### config.mk
export PLATFORM = ihp-sg13g2
export DESIGN_NAME = yp_fifo_rd_stream_flat
export DESIGN_NICKNAME = d
export VERILOG_FILES = /design/src/rtl/yp_fifo_rd_stream_if.sv /design/src/rtl/yp_fifo_rd_stream.sv /design/src/flat_wrapper.sv
export SDC_FILE = /design/constraint.sdc
export NUM_CORES = 1
export LEC_CHECK = 0
export ABC_CLOCK_PERIOD_IN_PS = 2500
export BUFFER_PORTS_ARGS = -buffer_cell sg13g2_buf_4
export CAP_MARGIN = 10
export CORE_MARGIN = 20
export CORE_UTILIZATION = 53
export DETAILED_ROUTE_END_ITERATION = 12
export PLACE_DENSITY_LB_ADDON = 0.2
export SYNTH_ARGS = -nofsm -noshare
export SYNTH_HDL_FRONTEND = slang
export SYNTH_SLANG_ARGS = --single-unit
export TNS_END_PERCENT = 30
### constraint.sdc
create_clock -name i_clk -period 2.5 [get_ports i_clk]
set_input_delay 0.5 -clock i_clk [delete_from_list [all_inputs] [get_ports i_clk]]
set_output_delay 0.5 -clock i_clk [all_outputs]
set_load 0.1 [all_outputs]
### src/rtl/yp_fifo_rd_stream_if.sv
// Signal bundle between the FIFO read port, the read-stream adapter and the
// downstream valid/ready consumer.
interface yp_fifo_rd_stream_if #(
    parameter int DATA_WIDTH = 8,
    parameter int CNT_WIDTH  = 16
);
    logic                  o_fifo_rd_en;
    logic                  i_fifo_empty;
    logic [DATA_WIDTH-1:0] i_fifo_data;
    logic                  i_flush;
    logic                  o_valid;
    logic [DATA_WIDTH-1:0] o_data;
    logic                  i_ready;
    logic [1:0]            o_occupancy;
    logic [CNT_WIDTH-1:0]  o_xfer_cnt;

    // Adapter side
    modport master (
        output o_fifo_rd_en,
        output o_valid,
        output o_data,
        output o_occupancy,
        output o_xfer_cnt,
        input  i_fifo_empty,
        input  i_fifo_data,
        input  i_flush,
        input  i_ready
    );

    // FIFO + consumer side
    modport slave (
        input  o_fifo_rd_en,
        input  o_valid,
        input  o_data,
        input  o_occupancy,
        input  o_xfer_cnt,
        output i_fifo_empty,
        output i_fifo_data,
        output i_flush,
        output i_ready
    );
endinterface

### src/rtl/yp_fifo_rd_stream.sv
// Read-side adapter: turns the FIFO rd_en/empty/registered-data port into a
// valid/ready stream through a 2-entry skid buffer.
module yp_fifo_rd_stream #(
    parameter int DATA_WIDTH = 8,
    parameter int CNT_WIDTH  = 16
) (
    input  logic                 i_clk,
    input  logic                 i_rstn,
    yp_fifo_rd_stream_if.master  bus
);
    localparam int DEPTH = 2;

    logic [1:0]            count_q, count_d;
    logic                  pend_q, pend_d;
    logic [DATA_WIDTH-1:0] buf_q [DEPTH];
    logic [DATA_WIDTH-1:0] buf_d [DEPTH];
    logic [CNT_WIDTH-1:0]  xfer_q, xfer_d;

    logic       pop;
    logic       rd_ok;
    logic       issue;
    logic       land;
    logic [2:0] committed;
    logic [1:0] keep_cnt;

    assign pop = (count_q != 2'd0) & bus.i_ready;

    // Words already owned by the adapter after this cycle's pop; a new read is
    // only allowed while that leaves room for the word it will return.
    assign committed = {1'b0, count_q} + {2'b00, pend_q} - {2'b00, pop};
    assign rd_ok     = ~bus.i_fifo_empty & ~bus.i_flush & (committed < 3'd2);
    assign issue     = rd_ok;

    assign bus.o_fifo_rd_en = i_rstn & rd_ok;

    assign land     = pend_q & ~bus.i_flush;
    assign keep_cnt = count_q - {1'b0, pop};

    generate
        for (genvar gi = 0; gi < DEPTH; gi++) begin : g_entry
            logic [DATA_WIDTH-1:0] shifted;
            if (gi < DEPTH - 1) begin : g_shift
                assign shifted = pop ? buf_q[gi+1] : buf_q[gi];
            end else begin : g_tail
                assign shifted = buf_q[gi];
            end
            // Arriving word lands right behind whatever survives the pop.
            assign buf_d[gi] = (land && (keep_cnt == 2'(gi))) ? bus.i_fifo_data : shifted;
        end
    endgenerate

    always_comb begin
        count_d = count_q;
        pend_d  = 1'b0;
        xfer_d  = xfer_q;
        if (pop) begin
            xfer_d = xfer_q + {{(CNT_WIDTH-1){1'b0}}, 1'b1};
        end
        if (bus.i_flush) begin
            count_d = 2'd0;
            pend_d  = 1'b0;
        end else begin
            count_d = count_q - {1'b0, pop} + {1'b0, pend_q};
            pend_d  = issue;
        end
    end

    always_ff @(posedge i_clk or negedge i_rstn) begin
        if (!i_rstn) begin
            count_q <= 2'd0;
            pend_q  <= 1'b0;
            xfer_q  <= '0;
            for (int i = 0; i < DEPTH; i++) begin
                buf_q[i] <= '0;
            end
        end else begin
            count_q <= count_d;
            pend_q  <= pend_d;
            xfer_q  <= xfer_d;
            for (int i = 0; i < DEPTH; i++) begin
                buf_q[i] <= buf_d[i];
            end
        end
    end

    assign bus.o_valid     = (count_q != 2'd0);
    assign bus.o_data      = buf_q[0];
    assign bus.o_occupancy = count_q;
    assign bus.o_xfer_cnt  = xfer_q;
endmodule

### src/flat_wrapper.sv
// flat-port wrapper written by rule: the top's interface ports become plain ports
module yp_fifo_rd_stream_flat 
#(
    parameter int DATA_WIDTH = 8,
    parameter int CNT_WIDTH  = 16
)
  (i_clk, i_rstn, bus_o_fifo_rd_en, bus_o_valid, bus_o_data, bus_o_occupancy, bus_o_xfer_cnt, bus_i_fifo_empty, bus_i_fifo_data, bus_i_flush, bus_i_ready);
  yp_fifo_rd_stream_if #(.DATA_WIDTH(DATA_WIDTH), .CNT_WIDTH(CNT_WIDTH)) bus_i ();
  input  logic i_clk;
  input  logic i_rstn;
  output wire logic [$bits(bus_i.o_fifo_rd_en)-1:0] bus_o_fifo_rd_en;
  output wire logic [$bits(bus_i.o_valid)-1:0] bus_o_valid;
  output wire logic [$bits(bus_i.o_data)-1:0] bus_o_data;
  output wire logic [$bits(bus_i.o_occupancy)-1:0] bus_o_occupancy;
  output wire logic [$bits(bus_i.o_xfer_cnt)-1:0] bus_o_xfer_cnt;
  input wire logic [$bits(bus_i.i_fifo_empty)-1:0] bus_i_fifo_empty;
  input wire logic [$bits(bus_i.i_fifo_data)-1:0] bus_i_fifo_data;
  input wire logic [$bits(bus_i.i_flush)-1:0] bus_i_flush;
  input wire logic [$bits(bus_i.i_ready)-1:0] bus_i_ready;
  assign bus_o_fifo_rd_en = bus_i.o_fifo_rd_en;
  assign bus_o_valid = bus_i.o_valid;
  assign bus_o_data = bus_i.o_data;
  assign bus_o_occupancy = bus_i.o_occupancy;
  assign bus_o_xfer_cnt = bus_i.o_xfer_cnt;
  assign bus_i.i_fifo_empty = bus_i_fifo_empty;
  assign bus_i.i_fifo_data = bus_i_fifo_data;
  assign bus_i.i_flush = bus_i_flush;
  assign bus_i.i_ready = bus_i_ready;
  yp_fifo_rd_stream #(.DATA_WIDTH(DATA_WIDTH), .CNT_WIDTH(CNT_WIDTH)) u_core (.i_clk(i_clk), .i_rstn(i_rstn), .bus(bus_i));
endmodule
==> metrics.csv, run 1 <==
stage;metric;value;unit
outcome;status;completed;
critical_path;crit_buf_inv;2;
critical_path;max_stage_delay;0.18;ns
routing;wl;4880;um
clock_network;cts_root_buf;buf_4;
synth;postSynthCellCount;123;
clock_network;post-cts-setup-buffers;0;
global_routing;grt_overflow;0;
routing;drc;0;
routing;drtIter0Drc;59;
place;hpwl;3820;um
worst_hold_path;min_path_cells;1;
global_routing;antenna_found_initial;0;
floorplanning;die_height;113;um
clock_network;cts_tree;done;
critical_path;critPathLaunchType;flip-flop;
routing;viasPerCell;5.80;
worst_hold_path;hold_end;u_core.bus.o_xfer_cnt[15];
routing;wl_metal2;2810;um
critical_path;reg2reg_from;u_core.bus.o_occupancy[0];
timing;fin_crit_sh;0.645;
critical_path;cp-end-kind;output pin;
clock_network;path_clk_slew;0.04;ns
clock_network;cts_hold_buf;0;
synth;synth_top_area_cell;dfrbpq_1;
global_routing;grt_start_max_net_pins;9;
clock_network;htree_levels;3;
floorplanning;pin_count;41;
synth;yosys_warnings;1;
critical_path;r2r-end;u_core.bus.o_xfer_cnt[11];
global_routing;grt_pass1_vias;1187;
floorplanning;die_area;12800;um2
power_and_ir_drop;power_leakage;0.114;uW
critical_path;reg2reg_setup_slack;1.11;ns
timing;setup_violations;0;
clock_network;clock_latency;0.22;ns
synth;synth_area_per_cell;23.1;um2
worst_hold_path;hold_path_startpoint;u_core.bus.o_xfer_cnt[15];
global_routing;grtUsageTotal;0.0594;
critical_path;cp_top_family;buffers and inverters;
timing;drv_fanout;0;
synth;synth_area_leaders;dfrbpq_1 60%, mux2_1 15%, xnor2_1 6.7%, xor2_1 2.0%, nand3_1 1.9%;
floorplanning;start_util;0.571;
timing;relSlewSlack;0.792;
place;dp_slack;0.862;ns
critical_path;crit_chain;buf_1 -> o21ai_1 -> a21oi_1 -> nor3_1 -> and2_1 -> buf_4;
routing;wl_per_cell;26.8;um
synth;synthFlopType;dfrbpq_1;
synth;yosysSeqAreaShare;0.605;
timing;tns;0;ns
routing;wl_metal4;12;um
flow_run;maxCapViolCount;0;
place;port_buffers;40;
finish;syn2layout_area_growth;26.7;%
critical_path;cp.arrival;1.11;ns
timing;setup_ws;0.886;ns
clock_network;clock-sinks;35;
critical_path;critical_path_class;reg -> out;
timing;hold_viol;0;
synth;yosysMostFrequentCell;dfrbpq_1;
clock_network;cts_buffer_depth;2;
power_and_ir_drop;power.density;438;nW/um2
global_routing;grt_pass1_wl;8030;um
finish;nets;192;
clock_network;cts_resized;0;
floorplanning;taps;0;
routing;ant_nets;0;
synth;synth_top_area_frac;0.605;
finish;n_antenna_cell;0;
routing;first_pass_iters;4;
floorplanning;rows;18;
clock_network;cts_buffers;9;
finish;drive_gt1_frac;0.280;
floorplanning;die_x;113;um
critical_path;critPathMaxFanout;8;
routing;wl_metal3;2060;um
worst_hold_path;hold_class;reg -> reg;
critical_path;slowest_stage;dfrbpq_1;
timing;timing.fmax;620;MHz
synth;synthDistinctLibCells;21;
place;gp_congestion;0.515;
critical_path;reg2reg_depth;5;
timing;worstMarginPinSlew;0.520;ns
synth;netlist_area;2840;um2
timing;rsz0062_at_grt;no;
routing;num_vias;1056;
synth;synth_seq_cells;35;
timing;finalMaxSlewViolations;0;
timing;fin_skew;0.00325;ns
synth;yosys-top-cells-count;35 x dfrbpq_1, 24 x mux2_1, 13 x xnor2_1;
power_and_ir_drop;ir_worst_vdd;15100;uV
timing;layout_min_cycle_time;1.61;ns
floorplanning;core;4960;um2
finish;n_fill_cell;213;
synth;syn_nets;136;
critical_path;cp.required;2.00;ns
==> state kept, by name (all words and copies together), names as in the netlist <==
name                    cells
u_core.bus.o_data           8
u_core.g_entry.shifted      8
u_core.bus.o_occupancy      2
u_core.pend_q               1
u_core.bus.o_xfer_cnt      16
==> metrics by stage <==
| stage | instance area (um2) | hold WS [ns] | util | instances | power [uW] |
|---|---|---|---|---|---|
| 2_1_floorplan | 2840 | 0.299 | - | 123 | 1200 |
| 3_3_place_gp | 3440 | 0.275 | 0.692 | 168 | 1310 |
| 3_5_place_dp | 3440 | 0.288 | 0.692 | 168 | 1320 |
| 4_1_cts | 3590 | 0.301 | 0.724 | 182 | 1590 |
| 5_1_grt | 3590 | 0.308 | 0.724 | 182 | 1630 |
| 6_report | 3590 | 0.298 | 0.724 | 182 | 1570 |
==> placed cells by master (no fill, tap or decap) <==
master / synthesis / final
nand2_1: 7 / 7
o21ai_1: 3 / 3
nor2b_1: 1 / 1
nand4_1: 2 / 2
nor3_1: 3 / 3
nor2_1: 4 / 4
and3_1: 1 / 1
nand2b_1: 1 / 1
buf_1: 2 / 8
dfrbpq_1: 35 / 35
nand3_1: 6 / 6
a21oi_1: 3 / 3
xor2_1: 4 / 4
or2_1: 1 / 1
inv_1: 5 / 10
mux2_1: 24 / 24
xnor2_1: 13 / 13
buf_4: 0 / 49
nand3b_1: 2 / 2
nor4_2: 2 / 2
and2_1: 3 / 3
==> worst register-to-register path, stage delays in order (launching register included) <==
cell and delay, ns:
dfrbpq_1 0.27, o21ai_1 0.22, nor4_2 0.23, buf_1 0.20, nand4_1 0.20, xnor2_1 0.15
==> worst max path at each step <==
stage / cells past startpoint / from / to
after floorplan: 5 / u_core.bus.o_occupancy[1] / bus_o_fifo_rd_en
after global placement: 6 / bus_i_ready / u_core.bus.o_xfer_cnt[15]
after detailed placement: 6 / bus_i_ready / u_core.bus.o_xfer_cnt[11]
after CTS: 6 / u_core.bus.o_occupancy[1] / bus_o_fifo_rd_en
after global routing: 6 / u_core.bus.o_occupancy[1] / bus_o_fifo_rd_en
final: 6 / u_core.bus.o_occupancy[1] / bus_o_fifo_rd_en
==> metal layers <==
| metal | share of wire | global-route usage |
|---|---|---|
| Metal5 | 0 | 0 |
| Metal3 | 0.42 | 0.0910 |
| Metal2 | 0.58 | 0.155 |
| Metal4 | 0.0025 | 0 |
==> cell families after synthesis <==
family,Yosys count,share of synthesized area
buffers and inverters,8,0.0230
DFF,35,0.605
xor gates and xnor gates,17,0.0870
AOI/OAI and AO/OA,6,0.0192
muxes,24,0.154
and+or+nand+nor,33,0.113
==> report_power, final <==
part	total, uW	internal, uW	switching, uW
registers	909	868	41.1
logic	399	130	269
clock network	266	138	128
==> area by class of cell <==
cell class	count	area, um2	area share
Clock buffer	9	131	0.0363
Clock inverter	5	27.2	0.00757
Inverter	5	27.2	0.00757
Multi-Input combinational cell	80	1060	0.294
Sequential cell	35	1710	0.477
Timing Repair Buffer	48	639	0.178
No activity file was read; power rests on OpenSTA's default activity.
==> run 2: changes to the inputs <==
- ABC_CLOCK_PERIOD_IN_PS: 2500 -> 1600
- clock period: 2.5 -> 1.6 ns (I/O delays scaled with it)
==> run 2 against run 1 <==
  * Critical path depth unchanged
  * Wire length down 0.96%
  * Clock power up 57%
  * Final cell count up 1.6%
  * Die area unchanged
  * Global-route usage down 0.25 points
  * Largest power group unchanged
==> metrics.csv, run 2 (synthesis results as in run 1) <==
stage;metric;value;unit
routing;wl_metal4;42;um
routing;wl_metal2;2800;um
global_routing;grt_pass1_vias;1156;
timing;drv_fanout;0;
clock_network;cts_resized;0;
routing;num_vias;1061;
clock_network;cts_buffers;9;
routing;viasPerCell;5.74;
routing;wl;4830;um
routing;drc;0;
finish;final_common_cell;buf_4;
critical_path;reg2reg_depth;5;
flow_run;maxCapViolCount;0;
worst_hold_path;min_path_cells;2;
timing;setup_violations;0;
clock_network;cts_buffer_depth;2;
critical_path;reg2reg_setup_slack;0.34;ns
floorplanning;rows;18;
floorplanning;taps;0;
finish;final_cell_mix;49 x buf_4, 35 x dfrbpq_1, 24 x mux2_1, 13 x xnor2_1, 11 x buf_1;
timing;tns;0;ns
global_routing;antenna_found_initial;0;
power_and_ir_drop;power.density;680;nW/um2
floorplanning;core;4960;um2
place;place_inst;171;
timing;fin_skew;0.00384;ns
global_routing;grt_start_max_net_pins;9;
routing;ant_nets;0;
clock_network;cts_hold_buf;0;
worst_hold_path;hold_class;in -> reg;
global_routing;grt_overflow;0;
finish;final_cell_count_no_fill;185;
finish;nets;195;
place;hpwl;3790;um
place;port_buffers;40;
timing;relSlewSlack;0.864;
routing;wl_metal3;1990;um
critical_path;crit_chain;buf_1 -> o21ai_1 -> a21oi_1 -> nor3_1 -> and2_1 -> buf_4;
finish;drive_gt1_frac;0.276;
floorplanning;die_height;113;um
critical_path;max_stage_delay;0.19;ns
timing;timing.fmax;705;MHz
critical_path;critPathLaunchType;flip-flop;
place;gp_congestion;0.543;
timing;rsz0062_at_grt;no;
critical_path;critPathMaxFanout;7;
routing;wl_per_cell;26.1;um
outcome;status;completed;
timing;setup_ws;0.182;ns
timing;layout_min_cycle_time;1.42;ns
global_routing;grtUsageTotal;0.0569;
clock_network;post-cts-setup-buffers;0;
critical_path;crit_cells;6;
clock_network;path_clk_slew;0.04;ns
finish;n_antenna_cell;0;
timing;worstMarginPinSlew;0.342;ns
floorplanning;start_util;0.571;
critical_path;critical_path_class;reg -> out;
finish;largest_reg_flops;16;
timing;fin_crit_sh;0.886;
clock_network;cts_tree;done;
routing;first_pass_iters;4;
floorplanning;pin_count;41;
clock_network;htree_levels;3;
critical_path;cp_top_family;buffers and inverters;
power_and_ir_drop;ir_worst_vdd;4910;uV
critical_path;crit_buf_inv;2;
global_routing;grt_pass1_wl;7650;um
critical_path;cp.arrival;1.10;ns
floorplanning;die_area;12800;um2
routing;drtIter0Drc;91;
power_and_ir_drop;power_leakage;0.112;uW
floorplanning;die_x;113;um
clock_network;clock_latency;0.22;ns
timing;finalMaxSlewViolations;0;
critical_path;cp-end-kind;output pin;
critical_path;cp.required;1.28;ns
place;dp_slack;0.281;ns
timing;finalHoldWorstSlack;0.242;ns
finish;syn2layout_area_growth;27.5;%
timing;hold_viol;0;
critical_path;slowest_stage;dfrbpq_1;
clock_network;cts_root_buf;buf_4;
clock_network;clock-sinks;35;
==> run 2: cell type report <==
cell class | instances | area, um2
Sequential cell | 35 | 1710
Timing Repair Buffer | 51 | 660
Clock inverter | 5 | 27.2
Clock buffer | 9 | 131
Fill cell | 213 | 1350
Multi-Input combinational cell | 80 | 1060
Inverter | 5 | 27.2
==> run 2: worst paths after layout <==
kind / start / to
setup / recovery: u_core.bus.o_occupancy[1] / bus_o_fifo_rd_en
hold / removal: bus_i_fifo_empty / u_core.pend_q
setup reg to reg: u_core.bus.o_occupancy[0] / u_core.bus.o_data[0]
hold reg to reg: u_core.bus.o_xfer_cnt[4] / u_core.bus.o_xfer_cnt[4]
max in group asynchronous: i_rstn / u_core.bus.o_xfer_cnt[8]
min in group asynchronous: i_rstn / u_core.bus.o_occupancy[0]
==> run 2: layer usage <==
metal,GRT usage,part of all wire,vias up
Metal1,-,-,573
Metal5,0,0,-
Metal3,0.0813,0.41,6
Metal4,0,0.0087,0
Metal2,0.156,0.58,482
==> run 2: report_power, final <==
part           total [uW]  internal [uW]  switching (uW)
clock                 418            215             203
sequential           1420           1360            62.7
combinational         623            203             420
total                2460           1770             685
==> run 2: per-stage QoR <==
stage                     total power, uW   util  instance area, um2
after floorplan                      1870      -                2840
after global placement               2050  0.697                3460
after detailed placement             2060  0.697                3460
after CTS                            2480  0.728                3620
after global routing                 2550  0.728                3620
final                                2460  0.728                3620
==> run 3: changes to the inputs <==
- ABC_AREA: default -> 1
- CORE_MARGIN: 20 -> 24
- CORE_UTILIZATION: 53 -> 52
==> run 3 against run 2 <==
  * First-iteration DRC count up 14%
  * Global-route usage down 0.12 points
  * Critical path depth up 2
  * Die area up 14%
  * Via count up 20%
  * Area after synthesis down 2.2%
  * Final area up 1.7%
  * Sequential cell count unchanged
  * Core utilization up 1.2 points
  * Register-to-register slack worse by 0.18 ns
  * Total power up 12%
  * Highest routed layer is now Metal5
==> metrics.csv, run 3 <==
stage;metric;value;unit
synth;synth_compound_area_frac;0.122;
finish;seq_area;1730;um2
timing;layout_min_cycle_time;1.52;ns
critical_path;critPathLaunchType;flip-flop;
floorplanning;die_height;121;um
floorplanning;rows;18;
critical_path;slowest_stage;dfrbpq_2;
global_routing;antenna_found_initial;0;
timing;tns;0;ns
worst_hold_path;hold_class;in -> reg;
synth;synth_top_area_frac;0.618;
synth;yosys.area_share.simple;0.136;
timing;fin_skew;0.00566;ns
clock_network;htree_levels;3;
critical_path;critical_path_class;reg -> out;
place;place_inst;209;
critical_path;crit_buf_inv;3;
synth;yosys_warnings;1;
finish;multi_input_area;873;um2
routing;ant_nets;0;
routing;first_pass_iters;4;
place;hpwl;4410;um
flow_run;maxCapViolCount;0;
finish;drive_gt1_frac;0.274;
finish;final_cell_count_no_fill;230;
synth;synth_top_area_cell;dfrbpq_1;
floorplanning;taps;0;
critical_path;critPathMaxFanout;3;
floorplanning;core;4960;um2
synth;yosys-top-cells-count;35 x dfrbpq_1, 31 x inv_1, 23 x a21oi_1;
place;gp_congestion;0.504;
global_routing;grt_start_max_net_pins;9;
critical_path;reg2reg_depth;8;
clock_network;cts_hold_buf;0;
critical_path;crit_cells;8;
global_routing;grt_pass1_vias;1319;
clock_network;cts_root_buf;buf_4;
timing;hold_viol;0;
synth;synth-xor-area-share;0.0523;
global_routing;grt_pass1_wl;8680;um
synth;yosysSeqAreaShare;0.618;
synth;netlist_area;2770;um2
routing;wl_per_cell;24.1;um
finish;syn2layout_area_growth;32.5;%
routing;viasPerCell;5.55;
synth;yosysMostFrequentCell;dfrbpq_1;
routing;num_vias;1277;
power_and_ir_drop;power_leakage;0.107;uW
floorplanning;start_util;0.559;
clock_network;clock-sinks;35;
clock_network;cts_tree;done;
finish;final_common_cell;buf_4;
power_and_ir_drop;ir_worst_vdd;5400;uV
synth;syn_nets;171;
finish;largest_reg_flops;16;
routing;drtIter0Drc;104;
timing;relSlewSlack;0.908;
timing;timing.fmax;659;MHz
global_routing;grt_overflow;0;
critical_path;reg2reg_setup_slack;0.16;ns
critical_path;max_stage_delay;0.21;ns
timing;setup_violations;0;
clock_network;path_clk_slew;0.04;ns
place;port_buffers;40;
timing;worstMarginPinSlew;0.230;ns
floorplanning;pin_count;41;
power_and_ir_drop;power.density;748;nW/um2
critical_path;cp-end-kind;output pin;
finish;n_antenna_cell;0;
critical_path;cp_top_family;compound AO/OA/AOI/OAI gates;
finish;nets;238;
timing;drv_fanout;0;
global_routing;grtUsageTotal;0.0558;
clock_network;cts_buffer_depth;2;
synth;postSynthCellCount;158;
clock_network;clock_latency;0.22;ns
synth;synth_seq_cells;35;
worst_hold_path;min_path_cells;2;
synth;synth_area_per_cell;17.6;um2
critical_path;cp.required;1.28;ns
finish;n_fill_cell;227;
synth;synthFlopType;dfrbpq_1;
timing;fin_crit_sh;0.949;
clock_network;cts_buffers;9;
synth;synth_comb_area_leader;simple AND/OR/NAND/NOR gates;
floorplanning;die_x;121;um
routing;drc;0;
floorplanning;die_area;14700;um2
timing;finalMaxSlewViolations;0;
synth;synth_area_leaders;dfrbpq_1 62%, a21oi_1 7.5%, inv_1 6.1%, o21ai_1 4.3%, nor3_1 2.9%;
critical_path;crit_chain;inv_1 -> nor2_2 -> a21o_1 -> inv_2 -> o21ai_1 -> nor3_2 -> and2_1 -> buf_8;
synth;synthDistinctLibCells;18;
finish;final_cell_mix;48 x buf_4, 35 x inv_1, 29 x dfrbpq_1, 23 x a21oi_1, 22 x buf_1;
synth;synthMuxAreaShare;0;
critical_path;cp.arrival;1.20;ns
routing;wl;5550;um
outcome;status;completed;
[run 3: cell types whose count changed in the layout (fill, tap and decap cells not counted), moves of 8 or more]
cell,previous run,this run
a21oi_1,3,23
buf_1,11,22
inv_1,10,35
mux2_1,24,0
o21ai_1,3,13
xnor2_1,13,5
[run 3: worst paths after layout]
| path | start | end |
|---|---|---|
| worst max-delay path | u_core.bus.o_occupancy[0] | bus_o_fifo_rd_en |
| worst min-delay path | bus_i_fifo_empty | u_core.pend_q |
| worst max register to register | u_core.bus.o_xfer_cnt[1] | u_core.bus.o_xfer_cnt[14] |
| worst min register to register | u_core.bus.o_xfer_cnt[15] | u_core.bus.o_xfer_cnt[15] |
| max in group asynchronous | i_rstn | u_core.bus.o_data[2] |
| min in group asynchronous | i_rstn | u_core.bus.o_xfer_cnt[14] |
[run 3: timing repair]
item,4_1_cts,5_1_grt
setup buffers,0,5
setup endpoints to repair,0,1
gates resized for setup,0,4
[run 3: cell type report]
type | count | area share
Clock buffer | 11 | 0.0395
Clock inverter | 5 | 0.00740
Inverter | 31 | 0.0464
Multi-Input combinational cell | 88 | 0.237
Sequential cell | 35 | 0.469
Timing Repair Buffer | 60 | 0.200
[run 3: metrics by stage]
step	total power (uW)	cell area (um2)	utilization	worst slack, ns	hold WS, ns
global route	2860	3680	0.740	-0.0316	0.203
finish	2750	3680	0.740	0.0816	0.224
floorplan	2070	2790	-	-0.0486	0.269
global placement	2300	3450	0.694	0.173	0.274
detailed placement	2320	3450	0.694	0.0715	0.284
CTS	2760	3620	0.729	0.0360	0.230
[run 3: worst reg2reg max path, delay by kind of cell, from the launching register on]
family / cells / stage delay, ns
XOR/XNOR: 1 / 0.13
flip-flops: 1 / 0.21
AND/OR/NAND/NOR: 7 / 0.98
[run 3: layer usage]
| layer | up-vias | GRT usage | routed length [um] |
|---|---|---|---|
| Metal5 | - | 0 | 17 |
| Metal4 | 6 | 0 | 98 |
| Metal3 | 27 | 0.0877 | 2380 |
| Metal2 | 570 | 0.142 | 3060 |
| Metal1 | 674 | - | - |
[run 3: cells by family after synthesis]
kind of cell / count (synthesis)
buffers and inverters: 35
XOR/XNOR: 10
flip-flops: 35
AND/OR/NAND/NOR: 41
AO/OA/AOI/OAI: 37
[run 3: where the power goes]
part	total (uW)	internal (uW)	switching (uW)
sequential	1490	1420	71.8
clock	439	229	210
combinational	816	220	596
